This run uses the IHP SG13G2 PDK with a modified .lib file. The gates' delay, capacitance and power values were changed, so the results differ from those of the original IHP SG13G2. The other PDK files (.lef, .gds, wire RC) are unchanged.

File: config.mk
export PLATFORM = ihp-sg13g2
export DESIGN_NAME = rtc_display_feeder
export DESIGN_NICKNAME = d
export VERILOG_FILES = /design/src/rtl/feeder_pkg.sv /design/src/rtl/feeder_timeout.sv /design/src/rtl/rtc_display_feeder.sv
export SDC_FILE = /design/constraint.sdc
export NUM_CORES = 1
export LEC_CHECK = 0
export ABC_CLOCK_PERIOD_IN_PS = 1700
export BUFFER_PORTS_ARGS = -buffer_cell sg13g2_buf_2
export CORE_MARGIN = 20
export CORE_UTILIZATION = 50
export DETAILED_ROUTE_END_ITERATION = 16
export LIB_FILES = /design/modified/sg13g2_stdcell_typ_1p20V_25C.lib
export PLACE_DENSITY = 0.75
export SLEW_MARGIN = 20
export SYNTH_ARGS = -nofsm -noshare
export SYNTH_HDL_FRONTEND = slang
export SYNTH_SLANG_ARGS = --single-unit
export TNS_END_PERCENT = 100
File: constraint.sdc
create_clock -name reloj -period 1.7 [get_ports reloj]
set_input_delay 0.34 -clock reloj [delete_from_list [all_inputs] [get_ports reloj]]
set_output_delay 0.34 -clock reloj [all_outputs]
set_load 0.01 [all_outputs]
File: src/rtl/feeder_pkg.sv
// Shared definitions for the RTC display feeder: sweep FSM states, RTC register map and defaults.
package feeder_pkg;

  typedef enum logic [1:0] {
    IDLE = 2'd0,
    REQ  = 2'd1,
    PUSH = 2'd2,
    NEXT = 2'd3
  } feeder_state_e;

  localparam int FEEDER_N_REGS  = 9;
  localparam int FEEDER_TIMEOUT = 255;

  // Entry i is read into display slot i; entries past the populated range are unused.
  localparam logic [15:0][7:0] ADDR_TABLE = {
    8'h00, 8'h00, 8'h00, 8'h00, 8'h00, 8'h00, 8'h00,
    8'h43, 8'h42, 8'h41,
    8'h26, 8'h25, 8'h24, 8'h23, 8'h22, 8'h21
  };

  function automatic logic is_bcd(input logic [7:0] b);
    return (b[7:4] <= 4'd9) && (b[3:0] <= 4'd9);
  endfunction

endpackage

File: src/rtl/feeder_timeout.sv
// Saturating wait counter for bus masters; expired stays high once the count reaches MAX.
module feeder_timeout #(
  parameter int MAX = 255
) (
  input  logic clk,
  input  logic rst,
  input  logic clr,
  input  logic en,
  output logic expired
);

  localparam int W = (MAX < 1) ? 1 : $clog2(MAX + 1);
  localparam logic [W-1:0] MAX_C = W'(MAX);

  logic [W-1:0] cnt_q, cnt_d;

  always_comb begin
    cnt_d = cnt_q;
    if (clr) begin
      cnt_d = '0;
    end else if (en && (cnt_q != MAX_C)) begin
      cnt_d = cnt_q + W'(1);
    end
  end

  always_ff @(posedge clk or posedge rst) begin
    if (rst) begin
      cnt_q <= '0;
    end else begin
      cnt_q <= cnt_d;
    end
  end

  assign expired = (cnt_q == MAX_C);

endmodule

File: src/rtl/rtc_display_feeder.sv
// Once per frame (V_ON falling edge) reads the RTC registers and strobes each byte to the digit renderer.
// Build option FEEDER_BCD_CHECK_EN: acknowledged bytes that are not valid BCD are dropped and flag the sweep.
module rtc_display_feeder
  import feeder_pkg::*;
#(
  parameter int N_REGS  = FEEDER_N_REGS,
  parameter int TIMEOUT = FEEDER_TIMEOUT
) (
  input  logic       reloj,
  input  logic       resetM,
  input  logic       V_ON,
  output logic       rd_req,
  output logic [7:0] rd_addr,
  input  logic       rd_ack,
  input  logic [7:0] rd_data,
  output logic [7:0] DIR_DATO,
  output logic [3:0] POSICION,
  output logic       RD,
  output logic       busy,
  output logic       err
);

  localparam logic [3:0] LAST_IDX = 4'(N_REGS - 1);

  feeder_state_e state_q, state_d;
  logic [3:0]    idx_q, idx_d;
  logic [7:0]    addr_q, addr_d;
  logic [7:0]    dato_q, dato_d;
  logic [3:0]    pos_q, pos_d;
  logic          rd_q, rd_d;
  logic          sweep_err_q, sweep_err_d;
  logic          err_q, err_d;
  logic          v_on_q;
  logic          trigger, expired, fwd_ok;

  assign trigger = v_on_q & ~V_ON;

`ifdef FEEDER_BCD_CHECK_EN
  assign fwd_ok = is_bcd(rd_data);
`else
  assign fwd_ok = 1'b1;
`endif

  feeder_timeout #(
    .MAX(TIMEOUT)
  ) u_timeout (
    .clk    (reloj),
    .rst    (resetM),
    .clr    (state_q != REQ),
    .en     (state_q == REQ),
    .expired(expired)
  );

  always_comb begin
    state_d     = state_q;
    idx_d       = idx_q;
    addr_d      = addr_q;
    dato_d      = dato_q;
    pos_d       = pos_q;
    rd_d        = 1'b0;
    sweep_err_d = sweep_err_q;
    err_d       = err_q;
    unique case (state_q)
      IDLE: begin
        if (trigger) begin
          idx_d       = 4'd0;
          sweep_err_d = 1'b0;
          addr_d      = ADDR_TABLE[0];
          state_d     = REQ;
        end
      end
      REQ: begin
        // An ack in the same cycle as expiry still wins: the byte is already valid.
        if (rd_ack) begin
          if (fwd_ok) begin
            dato_d  = rd_data;
            pos_d   = idx_q;
            rd_d    = 1'b1;
            state_d = PUSH;
          end else begin
            sweep_err_d = 1'b1;
            state_d     = NEXT;
          end
        end else if (expired) begin
          sweep_err_d = 1'b1;
          state_d     = NEXT;
        end
      end
      PUSH: begin
        state_d = NEXT;
      end
      NEXT: begin
        if (idx_q == LAST_IDX) begin
          err_d   = sweep_err_q;
          state_d = IDLE;
        end else begin
          idx_d   = idx_q + 4'd1;
          addr_d  = ADDR_TABLE[idx_q + 4'd1];
          state_d = REQ;
        end
      end
      default: state_d = IDLE;
    endcase
  end

  always_ff @(posedge reloj or posedge resetM) begin
    if (resetM) begin
      state_q     <= IDLE;
      idx_q       <= 4'd0;
      addr_q      <= 8'd0;
      dato_q      <= 8'd0;
      pos_q       <= 4'd0;
      rd_q        <= 1'b0;
      sweep_err_q <= 1'b0;
      err_q       <= 1'b0;
      v_on_q      <= 1'b0;
    end else begin
      state_q     <= state_d;
      idx_q       <= idx_d;
      addr_q      <= addr_d;
      dato_q      <= dato_d;
      pos_q       <= pos_d;
      rd_q        <= rd_d;
      sweep_err_q <= sweep_err_d;
      err_q       <= err_d;
      v_on_q      <= V_ON;
    end
  end

  assign rd_req   = (state_q == REQ);
  assign rd_addr  = addr_q;
  assign DIR_DATO = dato_q;
  assign POSICION = pos_q;
  assign RD       = rd_q;
  assign busy     = (state_q != IDLE);
  assign err      = err_q;

endmodule

File: ihp-sg13g2_excerpts/config.mk
# From ihp-sg13g2/config.mk (excerpt)
# The design's config.mk overrides what is set with ?=.
export DONT_USE_CELLS += \
sg13g2_lgcp_1 \
sg13g2_sighold \
sg13g2_slgcp_1 \
sg13g2_dfrbp_2
export MIN_ROUTING_LAYER    ?= Metal2
export MAX_ROUTING_LAYER    ?= Metal5
File: ihp-sg13g2_excerpts/tech.lef
# From ihp-sg13g2/lef/sg13g2_tech.lef (excerpt)
LAYER Metal1
  TYPE ROUTING ;
  DIRECTION HORIZONTAL ;
  PITCH 0.42 ;
  WIDTH 0.16 ;
END Metal1
LAYER Metal2
  TYPE ROUTING ;
  DIRECTION VERTICAL ;
  PITCH 0.48 ;
  WIDTH 0.20 ;
END Metal2
LAYER Metal3
  TYPE ROUTING ;
  DIRECTION HORIZONTAL ;
  PITCH 0.42 ;
  WIDTH 0.20 ;
END Metal3
LAYER Metal4
  TYPE ROUTING ;
  DIRECTION VERTICAL ;
  PITCH 0.48 ;
  WIDTH 0.20 ;
END Metal4
LAYER Metal5
  TYPE ROUTING ;
  DIRECTION HORIZONTAL ;
  PITCH 0.42 ;
  WIDTH 0.20 ;
END Metal5
# From ihp-sg13g2/lef/sg13g2_stdcell.lef (excerpt)
SITE CoreSite
  CLASS CORE ;
  SIZE 0.48 BY 3.78 ;
END CoreSite
File: ihp-sg13g2_excerpts/setRC.tcl
# From ihp-sg13g2/setRC.tcl (excerpt)
# Resistance in kohm and capacitance in pF, per um of wire. Final timing uses extracted values instead.
set_layer_rc -layer Metal2 -resistance 2.53519E-03 -capacitance 1.69121E-04
set_layer_rc -layer Metal3 -resistance 1.54329E-03 -capacitance 1.82832E-04
set_layer_rc -layer Metal4 -resistance 6.31424E-04 -capacitance 1.66454E-04
set_layer_rc -layer Metal5 -resistance 6.84051E-04 -capacitance 8.57431E-05
set_wire_rc -signal -resistance 2.07259E-03 -capacitance 1.73072E-04
set_wire_rc -clock -resistance 2.48603E-03 -capacitance 1.44812E-04
File: ihp-sg13g2_excerpts/modified/cells.lib
/* Modified .lib (not the original IHP SG13G2 values) */
/* Excerpt of the modified library that the flow read. Cells: for some kinds of gate, the type with
   the most instances after synthesis (run 1). Some cells of the worst setup path after synthesis
   (run 1) are included. Delay tables are given for some arcs of that path, cut to the rows and
   columns near its slews and loads. Where several tables fit an arc's edges, the slowest sets its
   delay; tables that set no delay on this path are left out. The other tables are samples, cut to
   their first index points. Other cells, attributes and tables are omitted. */
/* /design/modified/sg13g2_stdcell_typ_1p20V_25C.lib (modified) */
library (sg13g2_stdcell_typ_1p20V_25C) {
  delay_model : table_lookup;
  capacitive_load_unit (1,pf);
  leakage_power_unit : "1pW";
  time_unit : "1ns";
  voltage_unit : "1V";
  nom_voltage : 1.2;
  power_lut_template (POWER_7x7ds1) {
    variable_1 : input_transition_time;
    variable_2 : total_output_net_capacitance;
  }
  lu_table_template (TIMING_DELAY_7x7ds1) {
    variable_1 : input_net_transition;
    variable_2 : total_output_net_capacitance;
  }
  power_lut_template (passive_POWER_7x1ds1) {
    variable_1 : input_transition_time;
  }
  cell (sg13g2_a21o_1) {
    area : 12.7008;
    pin (X) {
      direction : "output";
      function : "((A1*A2)+B1)";
      timing () {
        related_pin : "A2";
        timing_sense : positive_unate;
        timing_type : combinational;
        when : "!B1";
        cell_fall (TIMING_DELAY_7x7ds1) {
          index_1 ("0.0186, 0.0966");
          index_2 ("0.001, 0.0234");
          values ( \
            "0.083459, 0.136977", \
            "0.109397, 0.163462" \
          );
        }
      }
    }
    pin (A1) {
      direction : "input";
      capacitance : 0.00274476;
    }
    pin (A2) {
      direction : "input";
      capacitance : 0.00283541;
    }
    pin (B1) {
      direction : "input";
      capacitance : 0.00265795;
    }
  }
  cell (sg13g2_a21oi_1) {
    area : 9.072;
    cell_leakage_power : 90.4368;
    pin (Y) {
      direction : "output";
      function : "!((A1*A2)+B1)";
    }
    pin (A1) {
      direction : "input";
      capacitance : 0.00304406;
    }
    pin (A2) {
      direction : "input";
      capacitance : 0.00307998;
    }
    pin (B1) {
      direction : "input";
      capacitance : 0.00290707;
    }
  }
  cell (sg13g2_and4_1) {
    area : 14.5152;
    cell_leakage_power : 112.413;
    pin (X) {
      direction : "output";
      function : "(A*B*C*D)";
      timing () {
        related_pin : "A";
        timing_sense : positive_unate;
        timing_type : combinational;
        cell_rise (TIMING_DELAY_7x7ds1) {
          index_1 ("0.0186, 0.0966");
          index_2 ("0.001, 0.0234, 0.039");
          values ( \
            "0.0614428, 0.106191, 0.130798", \
            "0.0776844, 0.122803, 0.147366" \
          );
        }
      }
    }
    pin (A) {
      direction : "input";
      capacitance : 0.00255935;
    }
    pin (B) {
      direction : "input";
      capacitance : 0.00269545;
    }
    pin (C) {
      direction : "input";
      capacitance : 0.00269049;
    }
    pin (D) {
      direction : "input";
      capacitance : 0.00269908;
    }
  }
  cell (sg13g2_buf_2) {
    area : 9.072;
    cell_leakage_power : 252.348;
    pin (X) {
      direction : "output";
      function : "A";
      timing () {
        related_pin : "A";
        timing_sense : positive_unate;
        timing_type : combinational;
        cell_rise (TIMING_DELAY_7x7ds1) {
          index_1 ("0.0186, 0.0966, 0.174");
          index_2 ("0.001, 0.0468, 0.078");
          values ( \
            "0.0437333, 0.0984376, 0.132574", \
            "0.0729366, 0.128484, 0.162583", \
            "0.0918317, 0.148535, 0.182686" \
          );
        }
      }
    }
    pin (A) {
      direction : "input";
      capacitance : 0.00322169;
    }
  }
  cell (sg13g2_dfrbpq_1) {
    area : 48.9888;
    cell_leakage_power : 398.202;
    pin (Q) {
      direction : "output";
      function : "IQ";
      timing () {
        related_pin : "CLK";
        timing_sense : non_unate;
        timing_type : rising_edge;
        cell_rise (TIMING_DELAY_7x7ds1) {
          index_1 ("0.0186, 0.0966, 0.174");
          index_2 ("0.001, 0.0234, 0.039");
          values ( \
            "0.110982, 0.157305, 0.188059", \
            "0.137657, 0.184388, 0.215225", \
            "0.155882, 0.202527, 0.233356" \
          );
        }
      }
    }
    pin (CLK) {
      direction : "input";
      capacitance : 0.00301895;
      internal_power () {
        rise_power (passive_POWER_7x1ds1) {
          index_1 ("0.0186, 0.0966");
          values ( \
            "0.0133666, 0.0128992" \
          );
        }
      }
    }
    pin (D) {
      direction : "input";
      capacitance : 0.00154739;
    }
    pin (RESET_B) {
      direction : "input";
      capacitance : 0.00554446;
    }
    ff (IQ,IQN) {
      clear : "RESET_B'";
      clocked_on : "CLK";
      next_state : "D";
    }
  }
  cell (sg13g2_inv_1) {
    area : 5.4432;
    cell_leakage_power : 46.6224;
    pin (Y) {
      direction : "output";
      function : "!(A)";
      timing () {
        related_pin : "A";
        timing_sense : negative_unate;
        timing_type : combinational;
        cell_rise (TIMING_DELAY_7x7ds1) {
          index_1 ("0.0186, 0.0966, 0.174");
          index_2 ("0.001, 0.0234, 0.039");
          values ( \
            "0.0203591, 0.0840479, 0.126856", \
            "0.0394351, 0.126105, 0.170619", \
            "0.0489647, 0.15942, 0.209125" \
          );
        }
      }
    }
    pin (A) {
      direction : "input";
      capacitance : 0.00318287;
    }
  }
  cell (sg13g2_mux2_1) {
    area : 18.144;
    cell_leakage_power : 256.193;
    pin (X) {
      direction : "output";
      function : "(!S*A0)+(S*A1)";
      timing () {
        related_pin : "A0";
        timing_sense : positive_unate;
        timing_type : combinational;
        cell_rise (TIMING_DELAY_7x7ds1) {
          index_1 ("0.0186, 0.0966, 0.174");
          index_2 ("0.001, 0.0234, 0.039");
          values ( \
            "0.0738744, 0.139909, 0.181417", \
            "0.107082, 0.173428, 0.215026", \
            "0.12968, 0.196861, 0.238592" \
          );
        }
      }
      internal_power () {
        related_pin : "S";
        rise_power (POWER_7x7ds1) {
          index_1 ("0.0186, 0.0966");
          index_2 ("0.001, 0.0234");
          values ( \
            "0.0112552, 0.0117271", \
            "0.0111419, 0.0115899" \
          );
        }
      }
    }
    pin (A0) {
      direction : "input";
      capacitance : 0.00339227;
    }
    pin (A1) {
      direction : "input";
      capacitance : 0.00351922;
    }
    pin (S) {
      direction : "input";
      capacitance : 0.00616138;
    }
  }
  cell (sg13g2_nand2_1) {
    area : 7.2576;
    cell_leakage_power : 55.247;
    pin (Y) {
      direction : "output";
      function : "!(A*B)";
    }
    pin (A) {
      direction : "input";
      capacitance : 0.00305909;
    }
    pin (B) {
      direction : "input";
      capacitance : 0.00315681;
    }
  }
  cell (sg13g2_nand2b_1) {
    area : 9.072;
    pin (Y) {
      direction : "output";
      function : "!(!A_N*B)";
      timing () {
        related_pin : "A_N";
        timing_sense : positive_unate;
        timing_type : combinational;
        cell_fall (TIMING_DELAY_7x7ds1) {
          index_1 ("0.0186, 0.0966");
          index_2 ("0.001, 0.0234, 0.039");
          values ( \
            "0.0388432, 0.0983853, 0.138114", \
            "0.058812, 0.118722, 0.158546" \
          );
        }
      }
    }
    pin (A_N) {
      direction : "input";
      capacitance : 0.00237671;
    }
    pin (B) {
      direction : "input";
      capacitance : 0.00320689;
    }
  }
  cell (sg13g2_nor2_1) {
    area : 7.2576;
    cell_leakage_power : 78.7773;
    pin (Y) {
      direction : "output";
      function : "!(A+B)";
      timing () {
        related_pin : "A";
        timing_sense : negative_unate;
        timing_type : combinational;
        cell_rise (TIMING_DELAY_7x7ds1) {
          index_1 ("0.0186, 0.0966");
          index_2 ("0.001, 0.0234");
          values ( \
            "0.0322999, 0.133146", \
            "0.0505202, 0.157111" \
          );
        }
      }
    }
    pin (A) {
      direction : "input";
      capacitance : 0.00334475;
    }
    pin (B) {
      direction : "input";
      capacitance : 0.00321097;
    }
  }
  cell (sg13g2_o21ai_1) {
    area : 9.072;
    cell_leakage_power : 159.566;
    pin (Y) {
      direction : "output";
      function : "!((A1+A2)*B1)";
      timing () {
        related_pin : "A1";
        timing_sense : negative_unate;
        timing_type : combinational;
        cell_rise (TIMING_DELAY_7x7ds1) {
          index_1 ("0.0186, 0.0966, 0.174");
          index_2 ("0.001, 0.0234, 0.039");
          values ( \
            "0.05481, 0.183374, 0.271407", \
            "0.0781856, 0.209946, 0.298211", \
            "0.0933849, 0.232687, 0.321275" \
          );
        }
      }
      internal_power () {
        related_pin : "B1";
        rise_power (POWER_7x7ds1) {
          index_1 ("0.0186, 0.0966");
          index_2 ("0.001, 0.0234, 0.039");
          values ( \
            "0.00215767, 0.00281199, 0.00280227", \
            "0.00196227, 0.00251127, 0.00256092" \
          );
        }
      }
    }
    pin (A1) {
      direction : "input";
      capacitance : 0.00431558;
    }
    pin (A2) {
      direction : "input";
      capacitance : 0.00427597;
    }
    pin (B1) {
      direction : "input";
      capacitance : 0.00410833;
    }
  }
  cell (sg13g2_tielo) {
    area : 7.2576;
    cell_leakage_power : 76.3594;
    pin (L_LO) {
      direction : "output";
      function : "0";
    }
  }
  cell (sg13g2_xnor2_1) {
    area : 14.5152;
    cell_leakage_power : 140.232;
    pin (Y) {
      direction : "output";
      function : "!(A^B)";
      timing () {
        related_pin : "A";
        timing_sense : non_unate;
        timing_type : combinational;
        cell_rise (TIMING_DELAY_7x7ds1) {
          index_1 ("0.0186, 0.0966, 0.174");
          index_2 ("0.001, 0.0234");
          values ( \
            "0.041885, 0.14354", \
            "0.0630921, 0.168309", \
            "0.0762663, 0.189703" \
          );
        }
      }
    }
    pin (A) {
      direction : "input";
      capacitance : 0.00697102;
    }
    pin (B) {
      direction : "input";
      capacitance : 0.0063095;
    }
  }
}
Results with the modified .lib:
=== Use of the excerpt's cells after synthesis (run 1) ===
{| class="wikitable"
|+ Cells by type
! cell type !! number !! area (µm²)
|-
| dfrbpq_1 || 35 || 1,714.6
|-
| mux2_1 || 15 || 272.2
|-
| o21ai_1 || 11 || 99.8
|-
| nor2_1 || 11 || 79.8
|-
| a21oi_1 || 9 || 81.6
|-
| inv_1 || 8 || 43.5
|-
| a21o_1 || 7 || 88.9
|-
| nand2_1 || 7 || 50.8
|-
| nand2b_1 || 6 || 54.4
|-
| and4_1 || 4 || 58.1
|-
| buf_2 || 3 || 27.2
|-
| xnor2_1 || 1 || 14.5
|-
| tielo || 1 || 7.3
|-
| other types (15) || 32 || 346.6
|-
| all cells || 150 || 2,939.3
|}

=== Slew, load and delay along the worst setup path after synthesis (run 1) ===
Ideal clock, no wire load.

* Path type: input-to-reg
* Arrival at the input port: 0.3400 ns

{| class="wikitable"
|+ Arc by arc
! cell type !! arc !! transitions !! input transition (ns) !! fanout !! load capacitance (pF) !! arc delay (ns) !! arrival at the output (ns)
|-
| nand2b_1 || A_N->Y || fall->fall || 0.0000 || 6 || 0.0199 || 0.0842 || 0.4242
|-
| nand2b_1 || A_N->Y || fall->fall || 0.0773 || 2 || 0.0056 || 0.0661 || 0.4903
|-
| a21o_1 || A2->X || fall->fall || 0.0322 || 3 || 0.0084 || 0.1056 || 0.5960
|-
| a21o_1 || A2->X || fall->fall || 0.0358 || 1 || 0.0016 || 0.0905 || 0.6865
|}

* Data arrival time: 0.6865 ns
* Data required time: 1.6165 ns
* Setup slack: 0.9301 ns

Results with the modified .lib:
==> flow_summary.json, run 1 <==
{
  "skew_ps": 2.32,
  "reg2reg_depth": 5,
  "p_per_area_nw_per_um2": 945,
  "static-leakage-power_uw": 0.182,
  "max_freq_ghz": 1.08,
  "synth_top_area_share_pct": 58.3,
  "min_path_type": "reg2reg",
  "start_kind": "register",
  "clk_latency_ps": 170,
  "finalMaxSlewViolations": 0,
  "tightest_slew_ps": 187,
  "first_pass_iters": 4,
  "r2r_end": "DIR_DATO[0]$_DFFE_PP0P_",
  "drt_wl_total_mm": 5.22,
  "layout_common_cells": "dfrbpq_1 (35), buf_2 (32), mux2_1 (15), inv_1 (13), buf_1 (12)",
  "yosysTopAreaCell": "dfrbpq_1",
  "place_hpwl_mm": 4.06,
  "route.antenna.remaining_nets": 0,
  "placed_cells": 187,
  "coreArea_sq_um": 5480,
  "fin_nets": 210,
  "fin_tns_setup_ps": 0,
  "peakVddDrop_mv": 4.43,
  "n_tap_cell": 0,
  "grt_pass1_vias": 1263,
  "finalPower_uw": 3200,
  "antenna_found_initial": 0,
  "maxCapViolations": 0,
  "overflow": 0,
  "cts_tree": "built",
  "outcome": "finished, final reports clean",
  "wire_per_inst_microns": 26.0,
  "final-hold-violation-count": 0,
  "drive_above_1_share_pct": 21.9,
  "crit_arrival_ps": 590,
  "postSynthCellCount": 150,
  "cts_setup_buffers": 0,
  "cts-resized-gates": 0,
  "cp-startpoint": "state_q[0]$_DFFE_PP0P_",
  "final-setup-viol-count": 0,
  "hold_buffers": 0,
  "fin_cells": 201,
  "r2r_slack_ps": 870,
  "drv_fanout": 0,
  "num_rows": 19,
  "drtIter0Drc": 82,
  "vias_per_cell": 6.02,
  "cts_buffer_depth": 2,
  "critPathKind": "reg2out",
  "critPathCaptureType": "primary output",
  "rsz0062_at_grt": "no",
  "synth.distinct_cells": 28,
  "critPathMaxFanout": 6,
  "diodes": 0,
  "synth.cell_area_sq_um": 2940,
  "relSlewSlack_pct": 92.6,
  "synth.area.top_cells": "dfrbpq_1 (58%), mux2_1 (9.3%), o21ai_1 (3.4%)",
  "htreeDepth": 3,
  "cp-endpoint": "busy",
  "ys_ff_latch": 35,
  "die_area_sq_um": 13600,
  "start_util_pct": 53.6,
  "vias": 1210,
  "yosys_warnings": 1,
  "grt_pass1_wl_mm": 8.44,
  "period_share_pct": 54.6,
  "ios": 36,
  "required_ps": 1360,
  "yosysSeqAreaShare_pct": 58.3,
  "cts.sinks": 35,
  "grt_max_degree": 9,
  "root_buffer": "buf_4",
  "gp_congestion": 0.515,
  "utilization_pct": 61.8,
  "rr_startpoint": "state_q[1]$_DFFE_PP0P_",
  "num-fill-cells": 289,
  "synth.avg_cell_area_sq_um": 19.6,
  "cts_buffers": 9,
  "grtUsageTotal_pct": 5.57,
  "portBuffers": 32,
  "hold_slack_ps": 230,
  "dieHeight_microns": 117,
  "layout_commonest_cell": "dfrbpq_1",
  "drc": 0,
  "clkTransAtPathRegs_ps": 30,
  "area_growth_pct": 15.2,
  "die_width_microns": 117,
  "finalWorstPathRequiredPeriod_ps": 928
}
## metal layers
layer	global-route usage, %	share of wire [%]	wire length (microns)	vias up
Metal5	0	0	0	-
Metal4	0	1.2	65	0
Metal3	7.84	41	2120	13
Metal2	15.5	58	3040	553
Metal1	-	-	-	644
## synthesized netlist by cell type
master    count
nand3b_1      1
nor4_1        1
nor3_1        6
a21o_1        7
dfrbpq_1     35
nand2b_1      6
nand3_1       6
and4_1        4
inv_4         1
a221oi_1      2
buf_1         3
nand2_2       1
and3_1        2
and2_1        1
nor2_1       11
tielo         1
buf_8         1
inv_1         8
mux2_1       15
buf_4         2
buf_2         3
o21ai_1      11
nand2_1       7
nor2b_1       2
nand4_1       2
nand2b_2      1
a21oi_1       9
xnor2_1       1
## area by class of cell
class	count	area, sq um	area share, %
clock buffer	9	131	3.86
clock inverter	5	27.2	0.803
inverter	9	54.4	1.61
multi-input combinational	96	1060	31.3
sequential	35	1710	50.6
tie	3	21.8	0.643
timing repair buffer	44	377	11.1
## power by group
group	total (uW)	internal [uW]	switching [uW]
combinational	828	426	402
clock	455	256	199
sequential	1920	1800	117
## registers in the layout, indices dropped and copies added (netlist names)
name / flops
DIR_DATO: 8
POSICION: 4
RD: 1
err: 1
idx_q: 4
rd_addr: 5
state_q: 2
sweep_err_q: 1
u_timeout.cnt_q: 8
v_on_q: 1
## worst max-delay path, stage by stage (launching register included)
cell and delay [ps]:
dfrbpq_1 160, nor2_1 100, inv_1 80, buf_2 80
## per-stage QoR
stage	worst slack, ps	area [sq um]
after global routing	722	3390
final	772	3390
after global placement	774	3230
after detailed placement	755	3230
after floorplan	589	2950
after CTS	773	3390
## logic make-up after synthesis
family | share of synthesized area, %
and+or+nand+nor | 16.2
DFF | 58.3
AOI/OAI and AO/OA | 10.2
buffers and inverters | 5.31
muxes | 9.26
xor gates and xnor gates | 0.494
other | 0.247
## worst min path at each step
stage | start | end | cells past startpoint
final | idx_q[1]$_DFFE_PP0P_ | idx_q[2]$_DFFE_PP0P_ | 2
after global routing | V_ON | v_on_q$_DFF_PP0_ | 1
after CTS | idx_q[1]$_DFFE_PP0P_ | idx_q[2]$_DFFE_PP0P_ | 2
after detailed placement | rd_addr[6]$_DFFE_PP0P_ | rd_addr[6]$_DFFE_PP0P_ | 1
after global placement | u_timeout.cnt_q[2]$_DFFE_PP0P_ | u_timeout.cnt_q[2]$_DFFE_PP0P_ | 2
after floorplan | u_timeout.cnt_q[2]$_DFFE_PP0P_ | u_timeout.cnt_q[2]$_DFFE_PP0P_ | 2
(Power assumes the default switching activity.)
==> run 2, diff against run 1 <==
- ABC_AREA: not set -> 1
- ABC_CLOCK_PERIOD_IN_PS: 1700 -> 800
- CORE_UTILIZATION: 50 -> 48
- PLACE_DENSITY: 0.75 -> 0.76
- clock period: 1.7 -> 0.8 ns (I/O delays scaled with it)
Results with the modified .lib:
==> run 2 against run 1 <==
Effect of this change: cell count up 6.5%; largest power group unchanged; synthesized area down 3.2%; clock-buffer cell count is the same; critical endpoint is now rd_req; critical path depth grew 1; clock power rose by 120%; largest cell class unchanged; sequential power rose by 120%; clock skew about the same; total power rose by 120%; global-route usage fell by 0.26 points.
==> flow_summary.json, run 2 <==
{
  "yosysTopAreaCell": "dfrbpq_1",
  "ys_ff_latch": 35,
  "die_width_microns": 117,
  "r2r_end": "POSICION[0]$_DFFE_PP0P_",
  "synth.cell_area_sq_um": 2840,
  "grt_max_degree": 9,
  "synth.area.top_cells": "dfrbpq_1 (60%), nand2_1 (6.9%), mux2_1 (5.7%)",
  "skew_ps": 2.74,
  "cts-resized-gates": 0,
  "relSlewSlack_pct": 92.7,
  "n_tap_cell": 0,
  "finalMaxSlewViolations": 0,
  "reg2reg_depth": 7,
  "cts.sinks": 35,
  "cts_buffer_depth": 2,
  "antenna_found_initial": 0,
  "seqPwrFrac_pct": 59.0,
  "overflow": 0,
  "drc": 0,
  "gp_congestion": 0.512,
  "worstHoldStart": "V_ON",
  "drv_fanout": 0,
  "route.antenna.remaining_nets": 0,
  "critPathKind": "reg2out",
  "dieHeight_microns": 117,
  "fin_nets": 223,
  "place_hpwl_mm": 3.91,
  "synth_common_cells": "dfrbpq_1 (35), nand2_1 (27), nor2_1 (15), inv_1 (12), o21ai_1 (11)",
  "synth.avg_cell_area_sq_um": 18.0,
  "critPathCaptureType": "primary output",
  "clkTransAtPathRegs_ps": 30,
  "yosys_warnings": 1,
  "yosysMostFrequentCell": "dfrbpq_1",
  "num-fill-cells": 297,
  "wire_per_inst_microns": 23.2,
  "num_rows": 19,
  "tightest_slew_ps": 182,
  "diodes": 0,
  "critPathMaxFanout": 8,
  "seqCellArea_sq_um": 1710,
  "grt_pass1_vias": 1257,
  "cp-startpoint": "state_q[1]$_DFFE_PP0P_",
  "p_comb_share_pct": 27.3,
  "synthFlopType": "dfrbpq_1",
  "cts_tree": "built",
  "synth.distinct_cells": 25,
  "p_switching_uw": 1710,
  "hold_buffers": 0,
  "root_buffer": "buf_4",
  "final-setup-viol-count": 0,
  "die_area_sq_um": 13700,
  "vias_per_cell": 5.64,
  "synth_top_area_share_pct": 60.3,
  "placed_area_sq_um": 3200,
  "maxCapViolations": 0,
  "drtIter0Drc": 78,
  "start_kind": "register",
  "finalWorstPathRequiredPeriod_ps": 745,
  "ios": 36,
  "start_util_pct": 51.6,
  "clk_latency_ps": 170,
  "area_growth_pct": 18.0,
  "drive_above_1_share_pct": 28.5,
  "peakVddDrop_mv": 38.2,
  "period_share_pct": 93.1,
  "first_pass_iters": 4,
  "cp-endpoint": "rd_req",
  "multiInputGateArea_sq_um": 962,
  "fin_tns_setup_ps": 0,
  "cts_setup_buffers": 0,
  "portBuffers": 32,
  "htreeDepth": 3,
  "swShare_pct": 23.7,
  "final-hold-violation-count": 0,
  "postSynthCellCount": 158,
  "static-leakage-power_uw": 0.185,
  "layout_common_cells": "buf_2 (36), dfrbpq_1 (35), nand2_1 (27), inv_1 (16), nor2_1 (15)",
  "max_freq_ghz": 1.34,
  "p_per_area_nw_per_um2": 2140,
  "vias": 1207,
  "clock_power_share_pct": 13.7,
  "coreArea_sq_um": 5520,
  "layout_commonest_cell": "buf_2",
  "grtUsageTotal_pct": 5.31,
  "r2r_slack_ps": 60,
  "outcome": "finished, final reports clean",
  "rr_startpoint": "state_q[1]$_DFFE_PP0P_",
  "min_path_type": "in2reg",
  "crit_arrival_ps": 580,
  "p_int_uw": 5490,
  "drt_wl_total_mm": 4.96,
  "grt_pass1_wl_mm": 7.86,
  "rsz0062_at_grt": "yes",
  "yosysSeqAreaShare_pct": 60.3,
  "cts_buffers": 9,
  "required_ps": 640,
  "stdcell_area_sq_um": 3360
}
run 2: cell count changes in the layout (fill, tap and decap cells not counted), sizes merged, moves of 4 or more:
cell / previous run / this run
nand2: 8 / 29
inv: 14 / 22
a21o: 7 / 0
nor2: 11 / 18
mux2: 15 / 9
and4: 4 / 0
nor3: 6 / 2
run 2: cells by family after synthesis:
group,Yosys count,share of synthesized area (%)
mux,9,5.74
simple gates,68,20.2
other cells,1,0.255
buf+inv,22,5.68
flops,35,60.3
compound gates,21,6.89
xor+xnor,2,1.02
run 2: through the flow:
stage | hold slack [ps] | util, % | total power [uW] | std cells | setup slack [ps]
final | 57.0 | 60.9 | 7200 | 214 | 55.1
after global routing | 38.7 | 60.9 | 7540 | 214 | -0.447
after CTS | 49.5 | 60.9 | 7270 | 214 | 40.3
after detailed placement | 190 | 58.0 | 6260 | 200 | 62.6
after global placement | 186 | 58.0 | 6190 | 200 | 52.4
after floorplan | 178 | - | 5430 | 160 | 190
run 2: cell type report:
| class | instances | share of cell area [%] |
|---|---|---|
| Tie cell | 3 | 0.648 |
| Multi-Input combinational cell | 100 | 28.6 |
| Sequential cell | 35 | 51.1 |
| Inverter | 17 | 3.08 |
| Timing Repair Buffer | 45 | 11.9 |
| Clock inverter | 5 | 0.810 |
| Clock buffer | 9 | 3.89 |
run 2: power groups by stage:
stage | logic (uW) | clock network (uW) | registers, uW
3_3_place_gp | 1940 | 0 | 4250
3_5_place_dp | 1990 | 0 | 4270
6_report | 1970 | 985 | 4250
4_1_cts | 2010 | 1010 | 4250
5_1_grt | 2170 | 1080 | 4300
2_1_floorplan | 1120 | 0 | 4310
run 2: layer usage:
layer	global-route usage (%)	wire (microns)
Metal2	13.9	2820
Metal3	7.97	2010
Metal4	0.103	115
Metal5	0	12
run 2: how the worst min path moves through the flow:
| stage | to | slack [ps] | depth (start not counted) |
|---|---|---|---|
| CTS | v_on_q$_DFF_PP0_ | 50 | 1 |
| finish | v_on_q$_DFF_PP0_ | 60 | 1 |
| global placement | sweep_err_q$_DFFE_PP0P_ | 190 | 2 |
| detailed placement | sweep_err_q$_DFFE_PP0P_ | 190 | 2 |
| global route | v_on_q$_DFF_PP0_ | 40 | 1 |
| floorplan | sweep_err_q$_DFFE_PP0P_ | 180 | 2 |
run 2: worst max-delay path: stages (launching register included):
cell and delay [ps]:
dfrbpq_1 150, inv_1 50, nand2_2 50, inv_2 80
buf_2 80
==> run 3, diff against run 2 <==
- CORE_UTILIZATION: 48 -> 49
- SYNTH_HIERARCHICAL: not set -> 1
Results with the modified .lib:
==> run 3 against run 2 <==
Effect of this change: cell count increased by 19%; hold slack got worse by 2.9 ps; sequential share of layout area decreased by 4.1 points; sequential power decreased by 3%; total power increased by 2.5%; design area increased by 9.0%; die area increased by 4.4%; routed wire length increased by 3.5%; register-to-register slack about the same; critical path depth unchanged; maximum frequency decreased by 1.1%; critical endpoint unchanged.
==> flow_summary.json, run 3 <==
{
  "postSynthCellCount": 193,
  "clk_latency_ps": 180,
  "grt_max_degree": 9,
  "finalMaxSlewViolations": 0,
  "period_share_pct": 94.2,
  "min_path_type": "in2reg",
  "wl_metal2_mm": 2.44,
  "final-setup-viol-count": 0,
  "grt_pass1_wl_mm": 8.06,
  "dp_worst_setup_slack_ps": 39.1,
  "synth_common_cells": "nand2_1 (52), dfrbpq_1 (35), inv_1 (21), nand3_1 (17), nor2_1 (13)",
  "synthFlopType": "dfrbpq_1",
  "cts_tree": "built",
  "critPathMaxFanout": 6,
  "yosysSeqAreaShare_pct": 55.3,
  "synth.avg_cell_area_sq_um": 16.1,
  "final-hold-violation-count": 0,
  "required_ps": 640,
  "portBuffers": 32,
  "start_kind": "register",
  "max_freq_ghz": 1.33,
  "cp_cell_sequence": "inv_1 -> nor2_2 -> buf_8 -> buf_2",
  "wire_per_inst_microns": 20.1,
  "critPathKind": "reg2out",
  "overflow": 0,
  "max_stage_delay_ps": 150,
  "cp_top_family": "buffers and inverters",
  "cts.sinks": 35,
  "drt_wl_total_mm": 5.13,
  "clkTransAtPathRegs_ps": 30,
  "dieHeight_microns": 120,
  "grt_pass1_vias": 1384,
  "diodes": 0,
  "num_rows": 20,
  "rsz0062_at_grt": "no",
  "vias_per_cell": 5.40,
  "peakVddDrop_mv": 12.0,
  "drive_above_1_share_pct": 23.1,
  "grtUsageTotal_pct": 5.21,
  "drc": 0,
  "synthXorXnorAreaFrac_pct": 0.468,
  "relSlewSlack_pct": 90.4,
  "coreArea_sq_um": 5990,
  "layout_common_cells": "nand2_1 (52), buf_2 (34), dfrbpq_1 (33), inv_1 (25), nand3_1 (17)",
  "htreeDepth": 3,
  "antenna_found_initial": 0,
  "place_hpwl_mm": 3.93,
  "synthMuxAreaShare_pct": 4.68,
  "fin_nets": 264,
  "gp_congestion": 0.494,
  "drv_fanout": 0,
  "n_tap_cell": 0,
  "synth.cell_area_sq_um": 3100,
  "synth.area.top_cells": "dfrbpq_1 (55%), nand2_1 (12%), nand3_1 (5.0%)",
  "setup_ws_ps": 46.6,
  "die_width_microns": 120,
  "yosys_warnings": 4,
  "hold_slack_ps": 54.1,
  "finalWorstPathRequiredPeriod_ps": 753,
  "drtIter0Drc": 48,
  "ys_ff_latch": 35,
  "yosys.area_share.simple_pct": 29.3,
  "route.metal3.wl_mm": 2.58,
  "die_area_sq_um": 14300,
  "fin_tns_setup_ps": 0,
  "critPathCaptureType": "primary output",
  "synth.distinct_cells": 22,
  "route.antenna.remaining_nets": 0,
  "layout_commonest_cell": "nand2_1",
  "crit_arrival_ps": 590,
  "synth_compound_area_share_pct": 2.63,
  "outcome": "finished, final reports clean",
  "ios": 36,
  "root_buffer": "buf_4",
  "static-leakage-power_uw": 0.199,
  "synth_top_area_share_pct": 55.3,
  "area_growth_pct": 18.1,
  "synth_comb_area_leader": "simple AND/OR/NAND/NOR gates",
  "critPathBufInv": 3,
  "maxCapViolations": 0,
  "cp_slowest_cell": "dfrbpq_2",
  "metal4_wirelength_microns": 111,
  "cts_buffer_depth": 2,
  "cts_buffers": 9,
  "start_util_pct": 51.8,
  "vias": 1376,
  "yosysMostFrequentCell": "nand2_1",
  "first_pass_iters": 4,
  "tightest_slew_ps": 241,
  "skew_ps": 3.10,
  "utilization_pct": 61.1,
  "p_per_area_nw_per_um2": 2020,
  "yosysTopAreaCell": "dfrbpq_1"
}
## run 3: cell types whose count changed after synthesis, sizes merged, moves of 5 or more
cell   before  now
inv        17   22
nand2      29   56
and2        0    6
a21oi      10    3
nand3       9   17
o21ai      11    6
## run 3: final cells by class
type / count / area [sq um]
clock buffer: 9 / 131
multi-input combinational: 128 / 1150
timing repair buffer: 53 / 484
sequential: 35 / 1720
inverter: 22 / 127
fill: 326 / 2330
tie: 3 / 21.8
clock inverter: 5 / 27.2
## run 3: metrics by stage
| stage | power [uW] | area, sq um | cells |
|---|---|---|---|
| after global routing | 7750 | 3660 | 255 |
| after global placement | 6200 | 3450 | 238 |
| after CTS | 7250 | 3610 | 252 |
| after detailed placement | 6230 | 3450 | 238 |
| after floorplan | 5610 | 3110 | 195 |
| final | 7380 | 3660 | 255 |
## run 3: metal layers
layer / up-vias / part of all wire, % / global-route usage, %
Metal4: 0 / 2.2 / 0
Metal2: 593 / 48 / 12.4
Metal1: 756 / - / -
Metal3: 27 / 50 / 8.86
Metal5: - / 0 / 0
## run 3: cells by family after synthesis
logic type,Yosys count
AO/OA/AOI/OAI,9
multiplexers,8
other,1
buffers and inverters,29
flip-flops,35
AND/OR/NAND/NOR,110
XOR/XNOR,1
## run 3: power breakdown
| group | total [uW] | internal, uW | switching (uW) |
|---|---|---|---|
| Combinational | 2270 | 1120 | 1140 |
| Clock | 987 | 544 | 442 |
| Sequential | 4130 | 3900 | 230 |
## run 3: path summary, 6_finish.rpt
path / startpoint / to / slack (ps) / cells after the start
max: state_q[0]$_DFFE_PP0P_ / rd_req / 50 / 4
min: V_ON / v_on_q$_DFF_PP0_ / 50 / 1
min reg2reg: rd_addr[2]$_DFFE_PP0P_ / rd_addr[2]$_DFFE_PP0P_ / 190 / 2
max reg2reg: u_timeout/cnt_q[1]$_DFFE_PP0P_ / u_timeout/cnt_q[2]$_DFFE_PP0P_ / 60 / 8
min in group asynchronous: resetM / POSICION[0]$_DFFE_PP0P_ / 280 / 2
max in group asynchronous: resetM / rd_addr[0]$_DFFE_PP0P_ / 350 / 3
## run 3: timing repair
item / CTS / global route
setup endpoints to repair: 1 / 9
hold buffers: 0 / 0
gates resized for setup: 1 / 4
setup buffers: 0 / 3
pin swaps: 0 / 3
hold endpoints to repair: 0 / 0
